===== config.mk =====
export PLATFORM = ihp-sg13g2
export DESIGN_NAME = lcd_timing
export DESIGN_NICKNAME = d
export VERILOG_FILES = /design/src/rtl/lcd_timing.sv
export SDC_FILE = /design/constraint.sdc
export NUM_CORES = 1
export LEC_CHECK = 0
export ABC_AREA = 1
export BUFFER_PORTS_ARGS = -buffer_cell sg13g2_buf_2
export CAP_MARGIN = 40
export CORE_AREA = 20 20 102 105
export DETAILED_ROUTE_END_ITERATION = 7
export DIE_AREA = 0 0 122 125
export GPL_TIMING_DRIVEN = 0
export PLACE_DENSITY_LB_ADDON = 0.05
export SLEW_MARGIN = 20
export SYNTH_ARGS = -nofsm -noshare
export SYNTH_HDL_FRONTEND = slang
export SYNTH_SLANG_ARGS = --single-unit

===== constraint.sdc =====
create_clock -name clock -period 2.6 [get_ports clock]
set_input_delay 0.26 -clock clock [delete_from_list [all_inputs] [get_ports clock]]
set_output_delay 0.26 -clock clock [all_outputs]
set_load 0.01 [all_outputs]

===== src/rtl/lcd_timing.sv =====
// ---------------------------------------------------------------------------
// lcd_timing
//   Raster timing generator and pixel-fetch sequencer for the badge LCD.
//   Free-running horizontal/vertical counters walk the active, front-porch,
//   sync and back-porch intervals. Fetch requests are issued for the pixel
//   under the counters. The region flags travel down a LATENCY-deep delay
//   line so that DE/sync reach the panel in step with the fetched colour.
//
// Ports
//   clock        in   pixel clock
//   reset        in   synchronous, active-high
//   req_valid    out  fetch request (active region only)
//   req_x/req_y  out  pixel coordinate being requested (h, v)
//   line_start   out  one-clock pulse at h=0 of every visible line
//   frame_start  out  one-clock pulse at h=0, v=0
//   rgb_in       in   RGB565 pixel, valid LATENCY clocks after its request
//   lcd_de       out  panel data enable
//   lcd_hsync    out  panel hsync (HS_POL level while asserted)
//   lcd_vsync    out  panel vsync (VS_POL level while asserted)
//   lcd_rgb      out  panel pixel, forced to 0 outside DE
// ---------------------------------------------------------------------------
module lcd_timing #(
  parameter int unsigned H_ACTIVE = 640,
  parameter int unsigned H_FP     = 16,
  parameter int unsigned H_SYNC   = 96,
  parameter int unsigned H_BP     = 48,
  parameter int unsigned V_ACTIVE = 480,
  parameter int unsigned V_FP     = 10,
  parameter int unsigned V_SYNC   = 2,
  parameter int unsigned V_BP     = 33,
  parameter logic        HS_POL   = 1'b0,
  parameter logic        VS_POL   = 1'b0,
  parameter int unsigned LATENCY  = 2,
  parameter int unsigned X_W      = 10,
  parameter int unsigned Y_W      = 10
) (
  input  logic           clock,
  input  logic           reset,
  output logic           req_valid,
  output logic [X_W-1:0] req_x,
  output logic [Y_W-1:0] req_y,
  output logic           line_start,
  output logic           frame_start,
  input  logic [15:0]    rgb_in,
  output logic           lcd_de,
  output logic           lcd_hsync,
  output logic           lcd_vsync,
  output logic [15:0]    lcd_rgb
);

  localparam int unsigned H_TOTAL = H_ACTIVE + H_FP + H_SYNC + H_BP;
  localparam int unsigned V_TOTAL = V_ACTIVE + V_FP + V_SYNC + V_BP;

  // Sized interval bounds so every compare is between equal widths.
  localparam logic [X_W-1:0] H_LAST    = X_W'(H_TOTAL - 1);
  localparam logic [X_W-1:0] H_ACT_END = X_W'(H_ACTIVE);
  localparam logic [X_W-1:0] HS_BEGIN  = X_W'(H_ACTIVE + H_FP);
  localparam logic [X_W-1:0] HS_END    = X_W'(H_ACTIVE + H_FP + H_SYNC);
  localparam logic [Y_W-1:0] V_LAST    = Y_W'(V_TOTAL - 1);
  localparam logic [Y_W-1:0] V_ACT_END = Y_W'(V_ACTIVE);
  localparam logic [Y_W-1:0] VS_BEGIN  = Y_W'(V_ACTIVE + V_FP);
  localparam logic [Y_W-1:0] VS_END    = Y_W'(V_ACTIVE + V_FP + V_SYNC);

  typedef struct packed {
    logic act;
    logic hs;
    logic vs;
  } region_t;

  // Element 0 is the youngest entry, element LATENCY-1 the oldest.
  typedef region_t [LATENCY-1:0] pipe_t;

  logic [X_W-1:0] h_q, h_d;
  logic [Y_W-1:0] v_q, v_d;
  region_t        region;
  region_t        dly;
  pipe_t          pipe_q, pipe_d;
  logic           lcd_de_q, lcd_de_d;
  logic           lcd_hsync_q, lcd_hsync_d;
  logic           lcd_vsync_q, lcd_vsync_d;
  logic [15:0]    lcd_rgb_q, lcd_rgb_d;

  // Raster counters: v advances only on the clock where h wraps.
  always_comb begin
    // NOTE: every always_comb output gets a default first so that no path
    // leaves it unassigned, which would otherwise infer a latch.
    h_d = h_q + X_W'(1);
    v_d = v_q;
    if (h_q == H_LAST) begin
      h_d = '0;
      v_d = (v_q == V_LAST) ? '0 : v_q + Y_W'(1);
    end
  end

  // Region decode on the registered counters. vsync spans whole lines, so
  // its edges fall on h=0 automatically.
  always_comb begin
    region     = '0;
    region.act = (h_q < H_ACT_END) && (v_q < V_ACT_END);
    region.hs  = (h_q >= HS_BEGIN) && (h_q < HS_END);
    region.vs  = (v_q >= VS_BEGIN) && (v_q < VS_END);
  end

  // Request side is combinational from the counters; while reset is held the
  // coordinate reads as (0,0) and the strobes are suppressed.
  always_comb begin
    req_valid   = region.act && !reset;
    req_x       = reset ? '0 : h_q;
    req_y       = reset ? '0 : v_q;
    line_start  = !reset && (h_q == '0) && (v_q < V_ACT_END);
    frame_start = !reset && (h_q == '0) && (v_q == '0);
  end

  // Delay line: shift the new region in at the bottom; the cast drops the
  // oldest entry, which also keeps LATENCY=1 legal.
  always_comb begin
    pipe_d = pipe_t'({pipe_q, region});
    dly    = pipe_q[LATENCY-1];
  end

  // Output stage: one more register after the delay line, so a request at
  // cycle t appears on the panel at t+LATENCY+1 with rgb_in from t+LATENCY.
  always_comb begin
    lcd_de_d    = dly.act;
    lcd_hsync_d = dly.hs ? HS_POL : ~HS_POL;
    lcd_vsync_d = dly.vs ? VS_POL : ~VS_POL;
    lcd_rgb_d   = dly.act ? rgb_in : 16'h0000;
  end

  // NOTE: sequential state is written with non-blocking assignments only, so
  // every flop samples the pre-edge value of every other flop.
  always_ff @(posedge clock) begin
    if (reset) begin
      h_q         <= '0;
      v_q         <= '0;
      // NOTE: the delay line is reset on purpose even though it is pure
      // pipeline; otherwise a mid-frame reset would leak stale DE/sync.
      pipe_q      <= '0;
      lcd_de_q    <= 1'b0;
      lcd_hsync_q <= ~HS_POL;
      lcd_vsync_q <= ~VS_POL;
      lcd_rgb_q   <= 16'h0000;
    end else begin
      h_q         <= h_d;
      v_q         <= v_d;
      pipe_q      <= pipe_d;
      lcd_de_q    <= lcd_de_d;
      lcd_hsync_q <= lcd_hsync_d;
      lcd_vsync_q <= lcd_vsync_d;
      lcd_rgb_q   <= lcd_rgb_d;
    end
  end

  assign lcd_de    = lcd_de_q;
  assign lcd_hsync = lcd_hsync_q;
  assign lcd_vsync = lcd_vsync_q;
  assign lcd_rgb   = lcd_rgb_q;

endmodule


# After elaboration in Yosys (flattened, before gate mapping)
# Cells that the tools add are included.
# Widths: inputs -> output; s select.
# op_classes
add_sub_neg	2
magnitude_cmp	6
eq_ne	2
mux	5
n_bitwise	1
n_reduce_logical	12
# ops
cell	count
$mux 10	3
$add 10x1->10 const B	2
$eq 10x10->1 const B	2
$logic_not 10->1	2
$lt 10x10->1 const B	2
$lt 10x9->1 const B	2
$ge 10x10->1 const B	1
$ge 10x9->1 const B	1
$logic_and 1x1->1	7
$reduce_or 2->1	2
$mux 1	2
$logic_not 1->1	1
$not 1->1	1
# word_totals
regBits	45
inputBits	18
out_inout_bits	42
wordCells	40

# Depth between registers and ports, before layout
# Gate-level depths: netlist (run 1).
# logic_depth
ltp_word	3
mapped_depth	9
ltp_nobuf	9

# Least setup slack after synthesis (run 1)
# Ideal clock, no wire load.
# synth_path
path_type	input-to-output
startpoint	in reset
endpoint	out frame_start
arrival_ns	0.725
required_time_ns	2.340
path_slack_ns	1.615
path_stages	4
path_buffers	1
path_cell_list	buf_1 nor2_1 nand4_1 nor2_1
# synth_via
elab_chain_cells	3
# synth_rtl
element	line_no	source
start: declaration	38	input logic reset,
$logic_not 1->1	111	frame_start = !reset && (h_q == '0) && (v_q == '0);
$logic_and 1x1->1 (2 in series)	111	
end: declaration	43	output logic frame_start,
# Every way passes these cells.

# Worst setup path in the final report (run 1)
# layout_path
startpoint	in reset
endpoint	out req_y[6]
# layout_via
elab_chain_cells	1
# layout_rtl
element	line_no	source
$mux 10	109	req_y = reset ? '0 : v_q;
end: declaration	41	output logic [Y_W-1:0] req_y,
# Every way passes these cells.

==> metrics.csv, run 1 <==
metric,value,unit
VDD IR max,1617,µV
post-synthesis cell area,0.003730,mm²
remaining antenna violation count,0,
vias in the first global route,1681,
count of final setup violators,0,
largest cells by area after synthesis,"dfrbpq_1, nor2_1, nand2_1, nor2b_1, nor3_1",
DR WL/cell,19.04,µm
Clk pwr share,21.7,%
Max stage delay on crit path,180,ps
post_cts resized,0,
Vias/cell,4.620,
post-route cell area,0.004783,mm²
Worst path depth,7,
tap cell count,0,
Overall Global Routing Usage,6.412,%
Worst R2R Setup Slack,1310,ps
Metal4 routed WL,179,µm
pins over their fanout limit,0,
Metal2 WL,3822,µm
Placed Cells incl. Taps,341,
Tmin final,1338,ps
Metal3 routed WL,2718,µm
CP Max Fanout,8,
Post-DP HPWL,5591,µm
ys flop type,dfrbpq_1,
1st-pass router iterations,4,
"Hold Vio Cnt, Final",0,
Starting Density,57.59,%
placed cell area,0.004636,mm²
Setup TNS,0,ps
dominant cell type by area after synthesis,dfrbpq_1,
Post-Place Worst Slack,1235,ps
Max clock buf depth,2,
Critical Path End,req_y[6],
"Seq/Total Area, Yosys",59.10,%
Sink Count,45,
CTS Hold Buffers Added,0,
syn avg cell area,16.15,µm²
Row Count,21,
remaining global-route overflow,0,
CP Class,input pin to output port,
crit-path leading delay family,buffers and inverters,
die area,0.01525,mm²
first-pass GRT wire length,10560,µm
critical path required time,2340,ps
number of diodes,0,
min-delay worst type,input pin to register,
top-count cell post-synth,dfrbpq_1,
ratio of cells with drive above 1 in the final layout,23.51,%
Reg power frac,73.8,%
crit share post-route,51.45,%
final slew viol count,0,
Worst Setup SP,reset,
starting DRC count in detailed routing,68,
Die Width,122,µm
CTS HTree Levels,3,
cell area power density,267.7,mW/mm²
CP bufs+invs,6,
Worst Slack Setup Final,1262,ps
Synth cell types,21,
Worst EP arrival,1080,ps
Post-synth top cells,"dfrbpq_1, nor2_1, nand2_1, inv_1, nor2b_1",
Max-slew headroom,92.17,%
CP startpoint kind,input pin,
Layout Cells excl Fill,353,
f_max,0.7475,GHz
Synth top area share,59.10,%
crit-path most repeated cell,buf_1,
io pins,60,
reg2reg end,v_q[0],
Root Buffer,buf_4,
total power,1.280,mW
initial antenna violation count,0,
Layout Nets,370,
later-pin clock latency in the skew report,230,ps
Post-route DRC,0,
Worst-Margin Slew,196.3,ps
total setup buffers inserted after CTS,0,
register bit total from synthesis,45,
synthesis warning total,1,
Max-Cap Viols,0,
slowest CP cell,buf_1,
final wirelength,6720,µm
clock-pin slew on the worst setup and hold paths,50,ps
Int Power,1.098,mW
core area,0.006477,mm²
CTS tree,done,
reg2reg path depth,9,
outcome,"finished, final reports clean",
critical path cell sequence,"buf_2, buf_1, buf_1, buf_1, buf_1, nor2_1, buf_2",
Pleak,126.7,nW
Net Sw Frac,14.21,%
CP endpoint kind,output port,
number of port buffers,59,
largest net degree at the start of global routing,9,
origin of the critical flop-to-flop path,h_q[3],
GP Congestion,0.4912,
Synth Instances,231,
Via Count,1631,
Syn-to-layout area delta,28.21,%
Max Clock Skew,6.670,ps
Final Util,73.84,%
combinational share of power,4.5,%
RSZ-0062 raised after global routing,no,
CTS Buf Count,9,
P_sw,0.1819,mW
Min Hold Slack,181.9,ps
DIE HEIGHT,125,µm
==> flip-flops by register name, summed over array words and instances (netlist names) <==
name and flops:
dly 2, h_q 10, lcd_de 1, lcd_de_d 1, lcd_hsync 1, lcd_rgb 16
lcd_vsync 1, pipe_d 3, v_q 10
==> per-layer routing <==
metal / part of all wire (%) / global-route usage (%)
Metal2: 57 / 16.92
Metal3: 40 / 9.467
Metal4: 2.7 / 0
Metal5: 0 / 0
==> power groups by stage <==
stage	sequential, mW	combinational, mW	clock [mW]
2_1_floorplan	0.958	0.0310	0
3_3_place_gp	0.956	0.0546	0
3_5_place_dp	0.957	0.0577	0
4_1_cts	0.944	0.0579	0.288
5_1_grt	0.944	0.0658	0.316
6_report	0.945	0.0577	0.278
==> area by class of cell <==
cell class | count | area, µm²
repair buffers | 66 | 586.1
tie cells | 45 | 326.6
multi-input cells | 150 | 1277
flip-flops and latches | 45 | 2205
inverters | 28 | 156.0
clock inverters | 3 | 16.33
plain buffers | 7 | 85.28
clock buffers | 9 | 130.6
fillers | 329 | 1695
==> worst min-delay path by stage <==
stage	start	end	slack [ps]	cells after the start
after global placement	dly[1]	lcd_hsync	230	1
after global routing	rgb_in[9]	lcd_rgb[9]	150	2
after floorplan	dly[1]	lcd_hsync	230	1
after detailed placement	dly[0]	lcd_vsync	240	1
final	rgb_in[13]	lcd_rgb[13]	180	2
after CTS	rgb_in[6]	lcd_rgb[6]	170	2
==> cell usage in the layout, fill, tap and decap left out <==
cell	Yosys	final
nor3_2	3	3
nor2_2	1	1
nand4_1	3	3
buf_8	2	2
nand3_1	5	5
nand2_2	6	6
nand2b_1	1	1
dfrbpq_1	45	45
nand2_1	32	32
nor4_1	1	1
inv_2	2	2
nor2b_1	23	23
o21ai_1	5	5
xnor2_1	2	2
buf_2	1	60
tiehi	1	45
buf_1	4	11
nor3_1	17	17
buf_4	0	9
inv_1	26	29
a21oi_1	8	8
nor2_1	43	43
==> logic make-up after synthesis <==
| group | after synthesis | share of synthesized area (%) |
|---|---|---|
| other cells | 1 | 0.1946 |
| xor+xnor | 2 | 0.7782 |
| buf+inv | 35 | 6.469 |
| compound gates | 13 | 3.161 |
| flops | 45 | 59.10 |
| simple gates | 135 | 30.30 |
No activity file was read; power rests on OpenSTA's default activity.
==> run 2, diff against run 1 <==
- ABC_AREA: 1 -> 0
- CORE_AREA: 20 20 102 105 -> 20 20 106 109
- DIE_AREA: 0 0 122 125 -> 0 0 126 129
- clock period: 2.6 -> 1.4 ns (I/O delays scaled with it)
==> run 2 against run 1 <==
Against the previous run:
- synthesized area down 1.5%
- setup slack worse by 1200 ps
- sequential share of layout area about the same
- routed wire length down 4.5%
- first-iteration DRC count up 12%
- clock-buffer cell count unchanged
- utilization down 6.3 points
- non-clock buffer count up 3
- sequential power up 86%
- register-to-register slack worse by 1200 ps
- highest routed layer unchanged
==> metrics.csv, run 2 <==
metric,value,unit,change
f_max,0.7658,GHz,
later-pin clock latency in the skew report,230,ps,about the same
Metal2 WL,3571,µm,-6.6%
"Hold Vio Cnt, Final",0,,unchanged
CTS Hold Buffers Added,0,,unchanged
multi-input logic area,0.001343,mm²,+5.1%
"Seq/Total Area, Yosys",59.97,%,+0.88 points
Via Count,1474,,-9.6%
CTS tree,done,,
Synth Instances,193,,-16%
Max clock buf depth,2,,unchanged
Placed Cells incl. Taps,303,,-11%
Synth cell types,27,,+29%
"most common cell after layout, fill and taps aside",buf_2,,
CP startpoint kind,register,,
CTS HTree Levels,3,,unchanged
CP Max Fanout,8,,unchanged
final wirelength,6419,µm,-4.5%
Critical Path End,v_q[3],,
Post-DP HPWL,4986,µm,-11%
tap cell count,0,,unchanged
post-synthesis cell area,0.003676,mm²,-1.5%
pins over their fanout limit,0,,unchanged
remaining global-route overflow,0,,unchanged
Pleak,169.6,nW,+34%
Sequential cell area,0.002212,mm²,+0.33%
critical path required time,1500,ps,-840 ps
Max-slew headroom,90.10,%,-2.1 points
count of final setup violators,0,,unchanged
Vias/cell,4.650,,+0.64%
min-delay worst type,input pin to register,,
origin of the critical flop-to-flop path,h_q[1],,
DR WL/cell,20.25,µm,+6.4%
RSZ-0062 raised after global routing,no,,
Max-Cap Viols,0,,unchanged
VDD IR max,3669,µV,+130%
Root Buffer,buf_4,,
GP Congestion,0.5111,,+4.1%
largest cells by area after synthesis,"dfrbpq_1, nor2b_1, and2_1, nor2_1, xor2_1",,
Post-Place Worst Slack,-142.3,ps,-1378 ps
largest net degree at the start of global routing,9,,unchanged
Layout Cells excl Fill,317,,-10%
total power,2.382,mW,+86%
starting DRC count in detailed routing,76,,+12%
Die Width,126,µm,+3.3%
Worst-Margin Slew,248.3,ps,+51.91 ps
Metal4 routed WL,68,µm,-62%
cell area power density,496.3,mW/mm²,+85%
final slew viol count,0,,unchanged
ys flop type,dfrbpq_1,,
clock-pin slew on the worst setup and hold paths,50,ps,about the same
Fillers,352,,+7.0%
DIE HEIGHT,129,µm,+3.2%
reg2reg path depth,9,,unchanged
1st-pass router iterations,4,,unchanged
synthesis warning total,1,,unchanged
Metal3 routed WL,2778,µm,+2.2%
dominant cell type by area after synthesis,dfrbpq_1,,
ratio of cells with drive above 1 in the final layout,29.02,%,+5.5 points
CTS Buf Count,9,,unchanged
Post-route DRC,0,,unchanged
register bit total from synthesis,45,,unchanged
number of port buffers,59,,unchanged
vias in the first global route,1522,,-9.5%
top-count cell post-synth,dfrbpq_1,,
core area,0.007105,mm²,+9.7%
outcome,"finished, final reports clean",,
Worst Setup SP,h_q[1],,
Synth top area share,59.97,%,+0.88 points
reg2reg end,v_q[3],,
Worst R2R Setup Slack,90,ps,-1220 ps
"commonest non-fill, non-tap cells in the layout","buf_2, tiehi, dfrbpq_1",,
die area,0.01625,mm²,+6.6%
Worst Slack Setup Final,94.16,ps,-1168 ps
syn avg cell area,19.05,µm²,+18%
Row Count,22,,+4.8%
Worst EP arrival,1400,ps,+320 ps
Sink Count,45,,unchanged
Syn-to-layout area delta,30.55,%,
Post-synth top cells,"dfrbpq_1, nor2b_1, and2_1, nor2_1, nand2_1",,
crit share post-route,93.27,%,
CP Class,register to register,,
number of diodes,0,,unchanged
Overall Global Routing Usage,5.598,%,-0.81 points
Max Clock Skew,8.195,ps,+1.525 ps
Starting Density,51.74,%,-5.9 points
io pins,60,,unchanged
Tmin final,1306,ps,
placed cell area,0.004581,mm²,-1.2%
Layout Nets,334,,-9.7%
max reg flops,16,,unchanged
remaining antenna violation count,0,,unchanged
Min Hold Slack,62.28,ps,-119.6 ps
initial antenna violation count,0,,unchanged
first-pass GRT wire length,9669,µm,-8.4%
post-route cell area,0.004799,mm²,+0.34%
CP endpoint kind,register,,
## run 2: cell types whose count changed after synthesis, moves of 3 or more
cell	delta
and4_1	+3
nor2_1	-25
nand2_2	-5
nand2_1	-23
mux2_1	+3
and2_1	+18
inv_1	-19
nor3_1	-11
o21ai_1	+3
or3_2	+5
nor4_1	+6
xor2_1	+6
## run 2: kinds of logic after synthesis
| kind of cell | share of synthesized area [%] |
|---|---|
| and+or+nand+nor | 27.20 |
| DFF | 59.97 |
| AOI/OAI and AO/OA | 3.702 |
| buffers and inverters | 3.899 |
| xor gates and xnor gates | 3.554 |
| muxes | 1.481 |
| other | 0.1974 |
## run 2: through the flow
| step | TNS (ps) | util, % |
|---|---|---|
| final | 0 | 67.54 |
| after global routing | 0 | 67.54 |
| after CTS | 0 | 66.70 |
| after detailed placement | -1695 | 64.48 |
| after global placement | 0 | 63.76 |
| after floorplan | 0 | - |
## run 2: timing repair
item / in CTS / in global routing
resized for setup: 6 / 7
setup buffers: 0 / 2
setup endpoints to repair: 14 / 28
pin swaps: 0 / 2
## run 2: critical path, cell delays in order (launching register included)
cell      delay [ps]
dfrbpq_2         220
and4_1           180
buf_8             90
nand4_1          130
buf_4            120
buf_4            100
buf_8             80
buf_4             90
o21ai_1          100
a21oi_1           70
## run 2: where the power goes
part           total (mW)  internal, mW  switching, mW
combinational       0.106        0.0502         0.0556
sequential           1.76          1.75        0.00832
clock               0.515         0.243          0.272
total                2.38          2.05          0.336
## run 2: metal layers
layer,track usage [%],up-vias,share of wire (%)
Metal2,14.46,570,56
Metal5,0,-,0
Metal3,8.725,14,43
Metal4,0,0,1.1
Metal1,-,890,-
## run 2: area by class of cell
| type | instances | share of cell area (%) |
|---|---|---|
| timing repair buffer | 68 | 13.08 |
| buffer | 8 | 2.193 |
| tie | 45 | 6.805 |
| clock inverter | 3 | 0.3403 |
| inverter | 7 | 0.7940 |
| sequential | 45 | 46.09 |
| clock buffer | 9 | 2.722 |
| multi-input combinational | 132 | 27.98 |
## run 2: worst min path at each step
stage	start	to	cells after the start
CTS	rgb_in[0]	lcd_rgb[0]	2
global placement	dly[0]	lcd_vsync	1
finish	rgb_in[12]	lcd_rgb[12]	2
global route	rgb_in[12]	lcd_rgb[12]	2
floorplan	dly[1]	lcd_hsync	1
detailed placement	dly[1]	lcd_hsync	1
==> run 3, diff against run 2 <==
- CTS_CLUSTER_SIZE: unset -> 6
- GPL_TIMING_DRIVEN: 0 -> unset
==> run 3 against run 2 <==
Against the previous run:
- clock power is essentially flat
- sequential power is essentially flat
- sequential share of layout area grew 1.1 points
- sequential cell count is the same
- register-to-register slack gained 40 ps
- first-iteration DRC count grew 36%
- clock skew shrank 5.0 ps
- cell count shrank 1.6%
- design area shrank 2.6%
- utilization shrank 1.8 points
- critical endpoint unchanged
- largest power group unchanged
==> metrics.csv, run 3 (synthesized netlist as in run 2, its figures left out) <==
metric,value,unit,change
crit share post-route,90.22,%,-3.1 points
VDD IR max,5219,µV,+42%
Max-Cap Viols,0,,unchanged
die area,0.01625,mm²,unchanged
min-delay worst type,input pin to register,,
critical path required time,1490,ps,about the same
placed cell area,0.004514,mm²,-1.5%
Max-slew headroom,90.76,%,+0.67 points
DIE HEIGHT,129,µm,unchanged
f_max,0.7918,GHz,+3.4%
vias in the first global route,1541,,+1.2%
Sequential cell area,0.002205,mm²,-0.33%
later-pin clock latency in the skew report,220,ps,about the same
CTS HTree Levels,3,,unchanged
Tmin final,1263,ps,-42.82 ps
"Hold Vio Cnt, Final",0,,unchanged
post-route cell area,0.004672,mm²,-2.6%
io pins,60,,unchanged
"most common cell after layout, fill and taps aside",buf_2,,
Starting Density,51.74,%,unchanged
Layout Cells excl Fill,312,,-1.6%
final wirelength,6264,µm,-2.4%
Post-DP HPWL,4997,µm,+0.21%
Vias/cell,4.920,,+5.8%
pins over their fanout limit,0,,unchanged
max reg flops,16,,unchanged
Setup TNS,0,ps,unchanged
Layout Nets,329,,-1.5%
Via Count,1535,,+4.1%
first-pass GRT wire length,9806,µm,+1.4%
starting DRC count in detailed routing,103,,+36%
largest net degree at the start of global routing,9,,unchanged
slowest CP cell,dfrbpq_1,,
post_cts resized,0,,-6
Syn-to-layout area delta,27.10,%,
number of diodes,0,,unchanged
Max stage delay on crit path,250,ps,+30 ps
Die Width,126,µm,unchanged
cell area power density,508.0,mW/mm²,+2.4%
1st-pass router iterations,4,,unchanged
DR WL/cell,20.08,µm,-0.85%
CTS Hold Buffers Added,0,,unchanged
Root Buffer,buf_4,,
CTS Buf Count,9,,unchanged
Worst EP arrival,1360,ps,-40 ps
clock-pin slew on the worst setup and hold paths,50,ps,about the same
remaining antenna violation count,0,,unchanged
Max clock buf depth,2,,unchanged
tap cell count,0,,unchanged
Post-route DRC,0,,unchanged
core area,0.007105,mm²,unchanged
GP Congestion,0.5106,,about the same
Placed Cells incl. Taps,300,,-0.99%
outcome,"finished, final reports clean",,
count of final setup violators,0,,unchanged
critical path cell sequence,"and4_1, nand4_1, buf_2, buf_1, or3_2, a21oi_1",,
Pleak,174.7,nW,+3.0%
number of port buffers,59,,unchanged
Fillers,359,,+2.0%
Overall Global Routing Usage,5.477,%,-0.12 points
ratio of cells with drive above 1 in the final layout,25.00,%,-4.0 points
final slew viol count,0,,unchanged
CP startpoint kind,register,,
Max Clock Skew,3.165,ps,-5.029 ps
Worst-Margin Slew,231.6,ps,-16.69 ps
Row Count,22,,unchanged
"commonest non-fill, non-tap cells in the layout","buf_2, dfrbpq_1, tiehi",,
initial antenna violation count,0,,unchanged
Sink Count,45,,unchanged
Min Hold Slack,61.32,ps,-0.9595 ps
total power,2.373,mW,-0.35%
CP endpoint kind,register,,
CP Max Fanout,8,,unchanged
RSZ-0062 raised after global routing,no,,
remaining global-route overflow,0,,unchanged
CP Class,register to register,,
multi-input logic area,0.001332,mm²,-0.81%
total setup buffers inserted after CTS,0,,unchanged
CTS tree,done,,
run 3: final cells by class:
cell class	count	area share (%)
flip-flops and latches	45	47.18
tie cells	45	6.990
multi-input cells	132	28.50
repair buffers	71	13.36
inverters	7	0.8155
clock buffers	9	2.796
clock inverters	3	0.3495
run 3: final timing paths:
path / slack, ps / to / from / depth (start not counted)
worst max register to register: 140 / v_q[3] / h_q[1] / 6
worst max-delay path: 140 / v_q[3] / h_q[1] / 6
worst min register to register: 250 / lcd_hsync / dly[1] / 1
worst min-delay path: 60 / lcd_rgb[2] / rgb_in[2] / 2
run 3: worst max-delay path, delay by kind of cell (launching register included):
family                 cells  cell delay [ps]
and+or+nand+nor            3              500
buffers and inverters      2              320
AOI/OAI and AO/OA          1               70
DFF                        1              250
run 3: metrics by stage:
step / util (%) / setup slack [ps]
floorplan: - / 290.4
global placement: 63.53 / 206.0
detailed placement: 63.53 / 179.5
CTS: 65.60 / 64.96
global route: 65.76 / 15.66
finish: 65.76 / 137.0
run 3: report_power, final:
group	switching, mW	internal (mW)
combinational	0.0532	0.0436
sequential	0.00905	1.75
clock	0.274	0.243
total	0.336	2.04
run 3: routing by layer:
metal | up-vias | wire length, µm | track usage, %
Metal1 | 880 | - | -
Metal2 | 636 | 3431 | 14.37
Metal3 | 19 | 2739 | 8.374
Metal4 | 0 | 92 | 0
Metal5 | - | 0 | 0
